## src/rtl/rmw_sequencer_pkg.sv

```systemverilog
// Shared ALU operation encodings used by rmw_sequencer and the neighbouring alu block.
package rmw_sequencer_pkg;

    localparam logic [2:0] ALU_NOP = 3'd0;
    localparam logic [2:0] ALU_ASL = 3'd1;

endpackage

```

## src/rtl/rmw_sequencer.sv

```systemverilog
// Read-modify-write sequencer for the 6502 ASL family (accumulator, zero page, absolute).
// The ALU lives outside; this block only steers operands and latches its combinational result.
module rmw_sequencer
    import rmw_sequencer_pkg::*;
(
    input  logic        clk,
    input  logic        rst,
    input  logic        instr_valid,
    input  logic [7:0]  instr_opcode,
    input  logic [7:0]  instr_lo,
    input  logic [7:0]  instr_hi,
    output logic        instr_ready,
    output logic [2:0]  alu_op,
    output logic [7:0]  alu_a,
    output logic [7:0]  alu_b,
    input  logic [7:0]  alu_result,
    output logic [15:0] mem_addr,
    output logic        mem_re,
    output logic        mem_we,
    output logic [7:0]  mem_wdata,
    input  logic [7:0]  mem_rdata,
    output logic [7:0]  acc,
    output logic        flag_c,
    output logic        flag_z,
    output logic        flag_n,
    output logic        done,
    output logic        illegal
);

    localparam logic [2:0] S_IDLE   = 3'd0;
    localparam logic [2:0] S_EXEC   = 3'd1;
    localparam logic [2:0] S_READ   = 3'd2;
    localparam logic [2:0] S_WAIT   = 3'd3;
    localparam logic [2:0] S_MODIFY = 3'd4;
    localparam logic [2:0] S_WRITE  = 3'd5;
    localparam logic [2:0] S_DONE   = 3'd6;

    localparam logic [7:0] OP_ASL_A   = 8'h0A;
    localparam logic [7:0] OP_ASL_ZP  = 8'h06;
    localparam logic [7:0] OP_ASL_ABS = 8'h0E;

    logic [2:0]  state;
    logic [2:0]  state_nx;
    logic [15:0] addr;
    logic [7:0]  tmp;
    logic [7:0]  res;
    logic        ill;
    logic        accept;

    assign accept = (state == S_IDLE) && instr_valid;

    always_comb begin
        state_nx = state;
        case (state)
            S_IDLE: begin
                if (instr_valid) begin
                    case (instr_opcode)
                        OP_ASL_A:               state_nx = S_EXEC;
                        OP_ASL_ZP, OP_ASL_ABS:  state_nx = S_READ;
                        default:                state_nx = S_DONE;
                    endcase
                end
            end
            S_EXEC:   state_nx = S_DONE;
            S_READ:   state_nx = S_WAIT;
            S_WAIT:   state_nx = S_MODIFY;
            S_MODIFY: state_nx = S_WRITE;
            S_WRITE:  state_nx = S_DONE;
            S_DONE:   state_nx = S_IDLE;
            default:  state_nx = S_IDLE;
        endcase
    end

    always_ff @(posedge clk) begin
        if (rst) begin
            state  <= S_IDLE;
            addr   <= 16'h0000;
            tmp    <= 8'h00;
            res    <= 8'h00;
            ill    <= 1'b0;
            acc    <= 8'h00;
            flag_c <= 1'b0;
            flag_z <= 1'b0;
            flag_n <= 1'b0;
        end else begin
            state <= state_nx;
            if (accept) begin
                // Plain concatenation: a zero-page operand never carries into the high byte.
                addr <= (instr_opcode == OP_ASL_ZP) ? {8'h00, instr_lo} : {instr_hi, instr_lo};
                ill  <= !((instr_opcode == OP_ASL_A) || (instr_opcode == OP_ASL_ZP) ||
                          (instr_opcode == OP_ASL_ABS));
            end
            case (state)
                S_EXEC: begin
                    acc    <= alu_result;
                    flag_c <= acc[7];
                    flag_z <= (alu_result == 8'h00);
                    flag_n <= alu_result[7];
                end
                S_WAIT: tmp <= mem_rdata;
                S_MODIFY: begin
                    res    <= alu_result;
                    flag_c <= tmp[7];
                    flag_z <= (alu_result == 8'h00);
                    flag_n <= alu_result[7];
                end
                default: ;
            endcase
        end
    end

    // Strobes are gated by rst so a reset landing in WRITE or DONE suppresses the write and the pulse.
    assign instr_ready = (state == S_IDLE);
    assign done        = (state == S_DONE) && !rst;
    assign illegal     = done && ill;
    assign mem_re      = (state == S_READ) && !rst;
    assign mem_we      = (state == S_WRITE) && !rst;
    assign mem_addr    = (mem_re || mem_we) ? addr : 16'h0000;
    assign mem_wdata   = mem_we ? res : 8'h00;
    assign alu_op      = (!rst && ((state == S_EXEC) || (state == S_MODIFY))) ? ALU_ASL : ALU_NOP;
    assign alu_a       = (state == S_EXEC) ? acc : ((state == S_MODIFY) ? tmp : 8'h00);
    assign alu_b       = 8'h00;

endmodule

```

## config.mk

```make
export PLATFORM = asap7
export DESIGN_NAME = rmw_sequencer
export DESIGN_NICKNAME = d
export VERILOG_FILES = /design/src/rtl/rmw_sequencer_pkg.sv /design/src/rtl/rmw_sequencer.sv
export SDC_FILE = /design/constraint.sdc
export NUM_CORES = 1
export LEC_CHECK = 0
export BUFFER_PORTS_ARGS = -buffer_cell BUFx2_ASAP7_75t_R
export CORE_ASPECT_RATIO = 0.5
export CORE_UTILIZATION = 40
export CORNER = WC
export DETAILED_ROUTE_END_ITERATION = 7
export GPL_TIMING_DRIVEN = 0
export PLACE_DENSITY = 0.76
export SYNTH_ARGS = -nofsm -noshare
export SYNTH_HDL_FRONTEND = slang
export SYNTH_SLANG_ARGS = --single-unit
```

## constraint.sdc

```tcl
# times in ps, capacitances in fF
create_clock -name clk -period 740 [get_ports clk]
set_clock_uncertainty 20 [all_clocks]
set_input_delay 74 -clock clk [delete_from_list [all_inputs] [get_ports clk]]
set_output_delay 74 -clock clk [all_outputs]
set_load 1 [all_outputs]
```

## asap7_excerpts/config.mk

```make
# Excerpt of asap7/config.mk
# The design's config.mk overrides what is set with ?=.
export DONT_USE_CELLS          = *x1p*_ASAP7* *xp*_ASAP7*
export DONT_USE_CELLS          += SDF* ICG*
export IO_PLACER_H             ?= M4
export IO_PLACER_V             ?= M5
export PLACE_DENSITY ?= 0.60
export MIN_ROUTING_LAYER       ?= M2
export MIN_CLK_ROUTING_LAYER   ?= M4
export MAX_ROUTING_LAYER       ?= M7
```

## asap7_excerpts/tech.lef

```lef
# Excerpt of asap7/lef/asap7_tech_1x_201209.lef
LAYER M1
  TYPE ROUTING ;
  DIRECTION VERTICAL ;
  PITCH 0.036 ;
  WIDTH 0.018 ;
END M1
LAYER M2
  TYPE ROUTING ;
  DIRECTION HORIZONTAL ;
  WIDTH 0.018 ;
  PITCH 0.045 0.036 ;
END M2
LAYER M3
  TYPE ROUTING ;
  DIRECTION VERTICAL ;
  PITCH 0.036 ;
  WIDTH 0.018 ;
END M3
LAYER M4
  TYPE ROUTING ;
  DIRECTION HORIZONTAL ;
  PITCH 0.048 ;
  WIDTH 0.024 ;
END M4
LAYER M5
  TYPE ROUTING ;
  DIRECTION VERTICAL ;
  PITCH 0.048 ;
  WIDTH 0.024 ;
END M5
LAYER M6
  TYPE ROUTING ;
  DIRECTION HORIZONTAL ;
  PITCH 0.064 ;
  WIDTH 0.032 ;
END M6
LAYER M7
  TYPE ROUTING ;
  DIRECTION VERTICAL ;
  PITCH 0.064 ;
  WIDTH 0.032 ;
  TYPE ROUTING ;
  DIRECTION VERTICAL ;
END M7
# Excerpt of asap7/lef/asap7sc7p5t_28_R_1x_220121a.lef
SITE asap7sc7p5t
  CLASS CORE ;
  SIZE 0.054 BY 0.270 ;
END asap7sc7p5t
```

## asap7_excerpts/setRC.tcl

```tcl
# Excerpt of asap7/setRC.tcl
# Resistance in kohm and capacitance in fF, per um of wire. Final timing uses extracted values instead.
set_layer_rc -layer M2 -resistance 4.62311E-02 -capacitance 1.84542E-01
set_layer_rc -layer M3 -resistance 3.63251E-02 -capacitance 1.53955E-01
set_layer_rc -layer M4 -resistance 2.03083E-02 -capacitance 1.89434E-01
set_layer_rc -layer M5 -resistance 1.93005E-02 -capacitance 1.71593E-01
set_layer_rc -layer M6 -resistance 1.18619E-02 -capacitance 1.76146E-01
set_layer_rc -layer M7 -resistance 1.25311E-02 -capacitance 1.47030E-01
set_wire_rc -signal -resistance 3.23151E-02 -capacitance 1.73323E-01
set_wire_rc -clock -resistance 5.13971E-02 -capacitance 1.44549E-01
```

## asap7_excerpts/cells.lib

```liberty
/* An excerpt, not the whole library; the values are those that the flow read. Cells: for some kinds
   of gate, the type with the most instances after synthesis. It also covers part of the worst setup
   path after layout. Some of that path's arcs have their delay table, with only the index points
   near the path's slews and loads. Further tables are examples, with their first few index points
   only. All files have the units and conditions of the first. Other cells, attributes and tables
   are omitted. */
/* asap7/lib/NLDM/asap7sc7p5t_AO_RVT_SS_nldm_211120.lib.gz */
library (asap7sc7p5t_AO_RVT_SS_nldm_211120) {
  delay_model : table_lookup;
  capacitive_load_unit (1,ff);
  leakage_power_unit : "1pW";
  time_unit : "1ps";
  voltage_unit : "1V";
  nom_temperature : 100;
  nom_voltage : 0.63;
  operating_conditions (PVT_0P63V_100C) {
    process : 1;
    temperature : 100;
    voltage : 0.63;
  }
  lu_table_template (delay_template_7x7_x1) {
    variable_1 : input_net_transition;
    variable_2 : total_output_net_capacitance;
  }
  cell (AO21x1_ASAP7_75t_R) {
    area : 0.08748;
    pin (Y) {
      direction : output;
      function : "(A1 * A2) + (B)";
      timing () {
        related_pin : "A2";
        timing_sense : positive_unate;
        timing_type : combinational;
        cell_rise (delay_template_7x7_x1) {
          index_1 ("5, 10, 20");
          index_2 ("0.72, 1.44");
          values ( \
            "24.4655, 29.6977", \
            "25.9485, 31.1672", \
            "29.2245, 34.4322" \
          );
        }
      }
    }
    pin (A1) {
      direction : input;
      capacitance : 0.514506;
    }
    pin (A2) {
      direction : input;
      capacitance : 0.528252;
    }
    pin (B) {
      direction : input;
      capacitance : 0.529141;
    }
  }
}
/* asap7/lib/NLDM/asap7sc7p5t_INVBUF_RVT_SS_nldm_220122.lib.gz */
library (asap7sc7p5t_INVBUF_RVT_SS_nldm_211120) {
  lu_table_template (delay_template_7x7_x1) {
    variable_1 : input_net_transition;
    variable_2 : total_output_net_capacitance;
  }
  cell (BUFx2_ASAP7_75t_R) {
    area : 0.0729;
    leakage_power () {
      value : 1885.9;
    }
    pin (Y) {
      direction : output;
      function : "A";
      timing () {
        related_pin : "A";
        timing_sense : positive_unate;
        timing_type : combinational;
        cell_fall (delay_template_7x7_x1) {
          index_1 ("20, 40");
          index_2 ("1.44, 2.88, 5.76");
          values ( \
            "32.9584, 37.607, 45.5072", \
            "39.9892, 44.6455, 52.5143" \
          );
        }
      }
    }
    pin (A) {
      direction : input;
      capacitance : 0.5065;
    }
  }
  cell (INVx1_ASAP7_75t_R) {
    area : 0.04374;
    leakage_power () {
      value : 707.158;
    }
    pin (Y) {
      direction : output;
      function : "!A";
    }
    pin (A) {
      direction : input;
      capacitance : 0.578766;
    }
  }
}
/* asap7/lib/NLDM/asap7sc7p5t_OA_RVT_SS_nldm_211120.lib.gz */
library (asap7sc7p5t_OA_RVT_SS_nldm_211120) {
  cell (OA211x2_ASAP7_75t_R) {
    area : 0.11664;
    leakage_power () {
      value : 2244.72;
    }
    pin (Y) {
      direction : output;
      function : "(A1 * B * C) + (A2 * B * C)";
    }
    pin (A1) {
      direction : input;
      capacitance : 0.452518;
    }
    pin (A2) {
      direction : input;
      capacitance : 0.481403;
    }
    pin (B) {
      direction : input;
      capacitance : 0.364942;
    }
    pin (C) {
      direction : input;
      capacitance : 0.375156;
    }
  }
}
/* asap7/lib/NLDM/asap7sc7p5t_SEQ_RVT_SS_nldm_220123.lib */
library (asap7sc7p5t_SEQ_RVT_SS_nldm_220123) {
  lu_table_template (delay_template_7x7) {
    variable_1 : input_net_transition;
    variable_2 : total_output_net_capacitance;
  }
  power_lut_template (passive_power_template_7x1) {
    variable_1 : input_transition_time;
  }
  cell (DFFHQNx1_ASAP7_75t_R) {
    area : 0.2916;
    leakage_power () {
      value : 3148.24;
    }
    pin (QN) {
      direction : output;
      function : "IQN";
      timing () {
        related_pin : "CLK";
        timing_sense : non_unate;
        timing_type : rising_edge;
        cell_fall (delay_template_7x7) {
          index_1 ("20, 40");
          index_2 ("1.44, 2.88, 5.76");
          values ( \
            "82.6789, 95.7604, 114.813", \
            "89.5065, 102.591, 121.647" \
          );
        }
      }
    }
    pin (CLK) {
      direction : input;
      capacitance : 0.446638;
      internal_power () {
        when : "(!D * !QN)";
        fall_power (passive_power_template_7x1) {
          index_1 ("5, 10");
          values ( \
            "0.451302, 0.449199" \
          );
        }
      }
    }
    pin (D) {
      direction : input;
      capacitance : 0.524726;
    }
    ff (IQN,IQNN) {
      clocked_on : "CLK";
      next_state : "!D";
    }
  }
}
/* asap7/lib/NLDM/asap7sc7p5t_SIMPLE_RVT_SS_nldm_211120.lib.gz */
library (asap7sc7p5t_SIMPLE_RVT_SS_nldm_211120) {
  lu_table_template (delay_template_7x7_x1) {
    variable_1 : input_net_transition;
    variable_2 : total_output_net_capacitance;
  }
  cell (NAND2x1_ASAP7_75t_R) {
    area : 0.08748;
    leakage_power () {
      value : 1019.9;
    }
    pin (Y) {
      direction : output;
      function : "(!A) + (!B)";
      timing () {
        related_pin : "B";
        timing_sense : negative_unate;
        timing_type : combinational;
        cell_rise (delay_template_7x7_x1) {
          index_1 ("20, 40, 80, 160");
          index_2 ("0.72, 1.44, 2.88");
          values ( \
            "17.548, 22.3197, 31.8669", \
            "23.1055, 29.3877, 39.2225", \
            "30.7731, 39.3122, 52.6255", \
            "41.2719, 53.0757, 71.5333" \
          );
        }
      }
    }
    pin (A) {
      direction : input;
      capacitance : 0.924899;
    }
    pin (B) {
      direction : input;
      capacitance : 0.924444;
    }
  }
  cell (NOR2x1_ASAP7_75t_R) {
    area : 0.08748;
    pin (Y) {
      direction : output;
      function : "(!A * !B)";
      timing () {
        related_pin : "B";
        timing_sense : negative_unate;
        timing_type : combinational;
        cell_fall (delay_template_7x7_x1) {
          index_1 ("40, 80");
          index_2 ("0.72, 1.44, 2.88");
          values ( \
            "20.5977, 25.8017, 33.9297", \
            "27.8939, 35.2207, 46.3748" \
          );
        }
      }
    }
    pin (A) {
      direction : input;
      capacitance : 0.940205;
    }
    pin (B) {
      direction : input;
      capacitance : 0.955654;
    }
  }
  cell (OR2x2_ASAP7_75t_R) {
    area : 0.08748;
    pin (Y) {
      direction : output;
      function : "(A) + (B)";
      timing () {
        related_pin : "B";
        timing_sense : positive_unate;
        timing_type : combinational;
        cell_rise (delay_template_7x7_x1) {
          index_1 ("40, 80");
          index_2 ("1.44, 2.88, 5.76");
          values ( \
            "37.8395, 43.1584, 52.8576", \
            "48.3695, 53.9155, 63.707" \
          );
        }
      }
    }
    pin (A) {
      direction : input;
      capacitance : 0.473034;
    }
    pin (B) {
      direction : input;
      capacitance : 0.486821;
    }
  }
}
```

=== Word level (Yosys, flattened, before mapping) ===
Cells that the tools add are included.

* Logic and storage cells: 47
* Bits in writable memories: 0
* Memories: 0
* Bits in registers: 47
* Bits in latches: 0
* ROM bits: 0
* Bits of input ports: 43

* $mul: 0
* Div/mod/pow operators: 0
* Bitwise operators: 0
* Add/subtract/negate cells: 0
* $lt $le $gt $ge: 0
* Eq/ne operators: 10
* Reductions and logical operators: 18
* Multiplexer cells: 10
* Shift operators: 0

{| class="wikitable"
|+ Operators by type and width
! kind !! count
|-
| 16-bit 2-to-1 mux || 2
|-
| 8-bit 2-to-1 mux || 3
|-
| 8-bit by 4-bit equality test with 1-bit output (second input constant) || 2
|-
| 3-bit case mux with 5 select lines || 1
|-
| 3-bit equality test (second input constant) || 3
|-
| 8-bit by 3-bit equality test with 1-bit output (second input constant) || 1
|-
| 8-bit logical NOT || 1
|-
| 3-bit by 2-bit equality test with 1-bit output (second input constant) || 2
|-
| 1-bit logical AND || 6
|-
| 3-bit case mux with 2 select lines || 1
|-
| 2-bit OR reduction || 3
|-
| 1-bit logical OR || 4
|-
| 3-bit by 1-bit equality test with 1-bit output (second input constant) || 1
|-
| 3-bit logical NOT || 1
|-
| 3-bit 2-to-1 mux || 1
|-
| 1-bit logical NOT || 2
|-
| 2-bit != test (second input constant) || 1
|-
| 1-bit case mux with 2 select lines || 1
|-
| 2-bit nonzero test || 1
|-
| 1-bit 2-to-1 mux || 1
|}

=== Longest topological paths before layout ===
* Word-level depth: 5
* Mapped depth: 8

=== Worst setup path after synthesis ===
Ideal clock, no wire load.

* Path type: reg-to-output
* Start: reg state[1]
* End: out mem_addr[10]
* Arrival: 315.3 ps
* Path buffers: 3
* Stages on the path, launching flop included: 8
* Slack: 330.7 ps
* Cell sequence: DFFHQNx1 -> BUFx6f -> INVx1 -> OR3x1 -> AO21x1 -> BUFx3 -> BUFx3 -> NOR2x1

* Word-level cells in the longest chain between the ends: 4
* Elaborated cells between the ends (all ways): 6
* Those cells by class: eq/ne (2); mux (1); reduce/logical (3)

{| class="wikitable"
|+ RTL lines
! item !! line !! source
|-
| from (decl) || rmw_sequencer.sv:42 || <nowiki>logic [2:0] state;</nowiki>
|-
| from (signal assigned) || rmw_sequencer.sv:86 || <nowiki>state <= state_nx;</nowiki>
|-
| 3-bit by 2-bit equality test with 1-bit output or 3-bit equality test (tied branches) || rmw_sequencer.sv:116, rmw_sequencer.sv:117 ||
|-
| 1-bit logical AND, on equally long branches || rmw_sequencer.sv:116, rmw_sequencer.sv:117 ||
|-
| 1-bit logical OR * || rmw_sequencer.sv:118 || <nowiki>assign mem_addr = (mem_re || mem_we) ? addr : 16'h0000;</nowiki>
|-
| 16-bit 2-to-1 mux * || rmw_sequencer.sv:118 ||
|-
| to (decl) || rmw_sequencer.sv:17 || <nowiki>output logic [15:0] mem_addr,</nowiki>
|}

Mark *: on every way between the ends. The rest lies on a longest branch, timed or not.

=== Worst setup path in the final report ===
* Start: reg state[0]
* End: out mem_addr[5]

Same word-level chain as after synthesis.

=== Cells and area after synthesis, for the excerpt's cell types ===
{| class="wikitable"
|+ Instances and area
! library cell !! count !! area of all instances (µm²)
|-
| BUFx2 || 58 || 4.228
|-
| DFFHQNx1 || 47 || 13.705
|-
| OA211x2 || 35 || 4.082
|-
| NAND2x1 || 35 || 3.062
|-
| INVx1 || 31 || 1.356
|-
| NOR2x1 || 24 || 2.100
|-
| AO21x1 || 4 || 0.350
|-
| OR2x2 || 3 || 0.262
|-
| other types (16) || 69 || 7.552
|-
| total || 306 || 36.698
|}

=== Slew, load and delay along the final worst setup path ===
Loads are pin plus wire capacitance. Wire resistance can move a delay away from a plain table lookup.

* Path type: reg-to-output
* Clock arrival at the launching flip-flop: 81.9 ps

{| class="wikitable"
|+ Arcs
! library cell !! pins !! edge in and out !! input wire delay (ps) !! input slew (ps) !! output load (fF) !! cell delay (ps)
|-
| DFFHQNx1 || CLK->QN || rise->fall || 0.0 || 36.6 || 5.24 || 116.7
|-
| NAND2x1 || B->Y || fall->rise || 0.8 || 79.9 || 1.98 || 44.2
|-
| OR2x2 || B->Y || rise->rise || 0.1 || 51.3 || 0.58 || 37.6
|-
| AO21x1 || A2->Y || rise->rise || 0.0 || 12.5 || 0.62 || 26.0
|-
| BUFx3 || A->Y || rise->rise || 0.0 || 15.8 || 7.96 || 40.4
|-
| BUFx3 || A->Y || rise->rise || 0.6 || 45.2 || 11.34 || 57.4
|-
| NOR2x1 || B->Y || rise->fall || 0.9 || 62.0 || 0.67 || 24.2
|-
| BUFx2 || A->Y || fall->fall || 0.1 || 23.2 || 1.22 || 33.4
|}

* Arrival: 464.4 ps
* Data required time: 646.0 ps
* Slack: 181.6 ps

==> summary.md <==
| Metric | Value |
|---|---|
| Gr usage total | 0.0694 |
| Startpoint types | flop |
| Fin crit share | 0.755 |
| Final Setup Violations | 0 |
| Worst Setup SP | state[0] |
| Post-Syn Area | 36.7 um^2 |
| Crit path kind | reg2out |
| Clock latency on the worst-skew pair | 83 ps |
| Drt wl/cell | 1.67 um |
| CTS resizes | 0 |
| Placement Rows | 24 |
| Total Power | 0.236 mW |
| PD cells | 5120 nW/um^2 |
| Share of layout cells above drive strength 1 | 0.524 |
| Post-synth ARST share | 0 |
| Placed inst area | 45.1 um^2 |
| Synth Flop Type | DFFHQNx1 |
| Die Ht | 8.77 um |
| Max_slew headroom | 0.695 |
| MaxCap Viol Count | 0 |
| CTS clk-pin slew, worst paths | 37 ps |
| DR vias | 2,845 |
| Largest net degree at the start of global routing | 14 |
| Vias per cell | 6.16 |
| Chip width | 15.5 um |
| Post-route ant nets | 0 |
| M3 routed WL | 335 um |
| Peak Freq | 1790 MHz |
| Crit. End Element | primary output |
| Worst R2R Path Depth | 6 |
| Worst r2r src | state[0] |
| Synth unique cells | 24 |
| Congestion Overflow GR | 0 |
| Mapped Cells | 306 |
| CTS tree | built |
| First-pass GRT wire length | 1200 um |
| Residual DRC | 0 |
| Antenna cells | 0 |
| Vias in the first global route | 2,599 |
| TritonCTS Buffers | 5 |
| HPWL after DPL | 604 um |
| Flop2flop setup slack | 323 ps |
| Max-slew violations | 0 |
| Starting DRT DRC Count | 45 |
| Register area share after synthesis | 0.373 |
| CP endpoint | mem_addr[5] |
| Critical Path AT | 464 ps |
| Crit Reg-Reg Endpoint | flag_z |
| CTS H-tree lvls | 2 |
| Starting Density | 0.420 |
| CTS root buf | BUFx4 |
| Yosys warnings | 1 |
| Final Hold Fails | 0 |
| CTS sink count | 47 |
| FF+latch count, synth | 47 |
| Tightest Pin Transition | 97.6 ps |
| Min Tclk post-route | 558 ps |
| RSZ-0062 raised after global routing | false |
| Peak supply drop | 1210 uV |
| Longest Clk Path Bufs | 2 |
| Worst Path Max Fanout | 10 |
| Routability Congestion | 0.545 |
| Buffers on Ports | 91 |
| Average size of a mapped cell | 0.120 um^2 |
| Leak | 661 nW |
| Core area | 87.5 um^2 |
| HP Class | in2reg |
| DRT Pass-1 Iters | 4 |
| Setup bufs post-CTS | 0 |
| Post-Route WL | 772 um |
| Post-CTS Hold Buffers | 0 |
| Full die area | 136 um^2 |
| Wire length on M2 | 313 um |
| P&R area growth vs syn | 25.3% |
| M4 WL post-DR | 68 um |
| Final #Nets | 456 |
| Crit path required time | 646 ps |
| Setup_tns | 0 ps |
| Outcome | finished clean |
| Ports | 102 |
| Fin area | 46.0 um^2 |
cell usage after synthesis, types with 7 or more instances:
library cell,instances,area share
AND3x1,13,0.031
OR3x1,8,0.019
INVx1,31,0.037
NAND2x1,35,0.083
BUFx6f,8,0.032
NOR2x1,24,0.057
OAI22x1,8,0.032
DFFHQNx1,47,0.37
AO32x1,8,0.025
BUFx2,58,0.12
OA211x2,35,0.11
BUFx3,7,0.017
per-stage QoR:
stage	utilization	hold WS, ps	setup WS (ps)	instances
finish	0.526	18.5	182	462
detailed placement	0.516	101	277	454
CTS	0.526	15.8	179	462
global placement	0.516	102	279	454
floorplan	-	66.7	331	315
global route	0.526	16.7	159	462
critical path: stages (launching register included):
cell,delay (ps)
DFFHQNx1,117
NAND2x1,44
OR2x2,38
AO21x1,26
BUFx3,40
BUFx3,57
NOR2x1,24
BUFx2,33
how the worst min path moves through the flow:
stage	slack, ps	start	cells past startpoint	to
2_1_floorplan	67	rst	2	state[0]
3_3_place_gp	102	state[2]	3	state[0]
3_5_place_dp	101	flag_c	3	flag_c
4_1_cts	16	rst	3	state[0]
5_1_grt	17	rst	3	state[0]
6_report	19	rst	3	state[0]
layout by cell type (no fill, tap or decap), types with 5 or more instances in the layout:
master	n
OA211x2	35
INVx1	31
OR3x1	8
NOR2x1	24
AO32x1	8
OAI22x1	8
NAND2x1	35
BUFx6f	8
DFFHQNx1	47
BUFx4	5
BUFx3	7
TIELOx1	10
BUFx2	151
AND3x1	13
layer usage:
metal / up-vias / GRT usage / part of all wire
M1: 1171 / - / -
M2: 1439 / 0.153 / 0.41
M3: 167 / 0.122 / 0.43
M4: 68 / 0.0299 / 0.088
M5: 0 / 0.0364 / 0.073
M6: 0 / 0 / 0
M7: - / 0 / 0
final cells by class:
class	count	area, um^2
fill	478	41.5
multi-input combinational	153	15.5
sequential	47	13.7
timing repair buffer	91	6.63
buffer	74	6.12
tap	48	1.40
inverter	31	1.36
clock buffer	8	0.860
tie	10	0.437
cells by family (layout without fill, tap and decap cells):
group | after synthesis | in the layout | synth area share
buffers and inverters | 105 | 204 | 0.204
AO/OA/AOI/OAI | 60 | 60 | 0.193
flip-flops | 47 | 47 | 0.373
AND/OR/NAND/NOR | 93 | 93 | 0.229
other | 1 | 10 | 0.00119
state kept, by name, summed over array words and instances (netlist names):
name    flops
state       3
ill         1
flag_z      1
flag_n      1
tmp         8
flag_c      1
res         8
addr       16
acc         8
power breakdown:
| group | total [mW] | leakage (nW) | switching, mW | internal [mW] |
|---|---|---|---|---|
| clock network | 0.0344 | 14.4 | 0.0183 | 0.0160 |
| registers | 0.0981 | 125 | 0.0122 | 0.0858 |
| logic | 0.103 | 522 | 0.0460 | 0.0565 |
No activity file was read; power rests on OpenSTA's default activity.
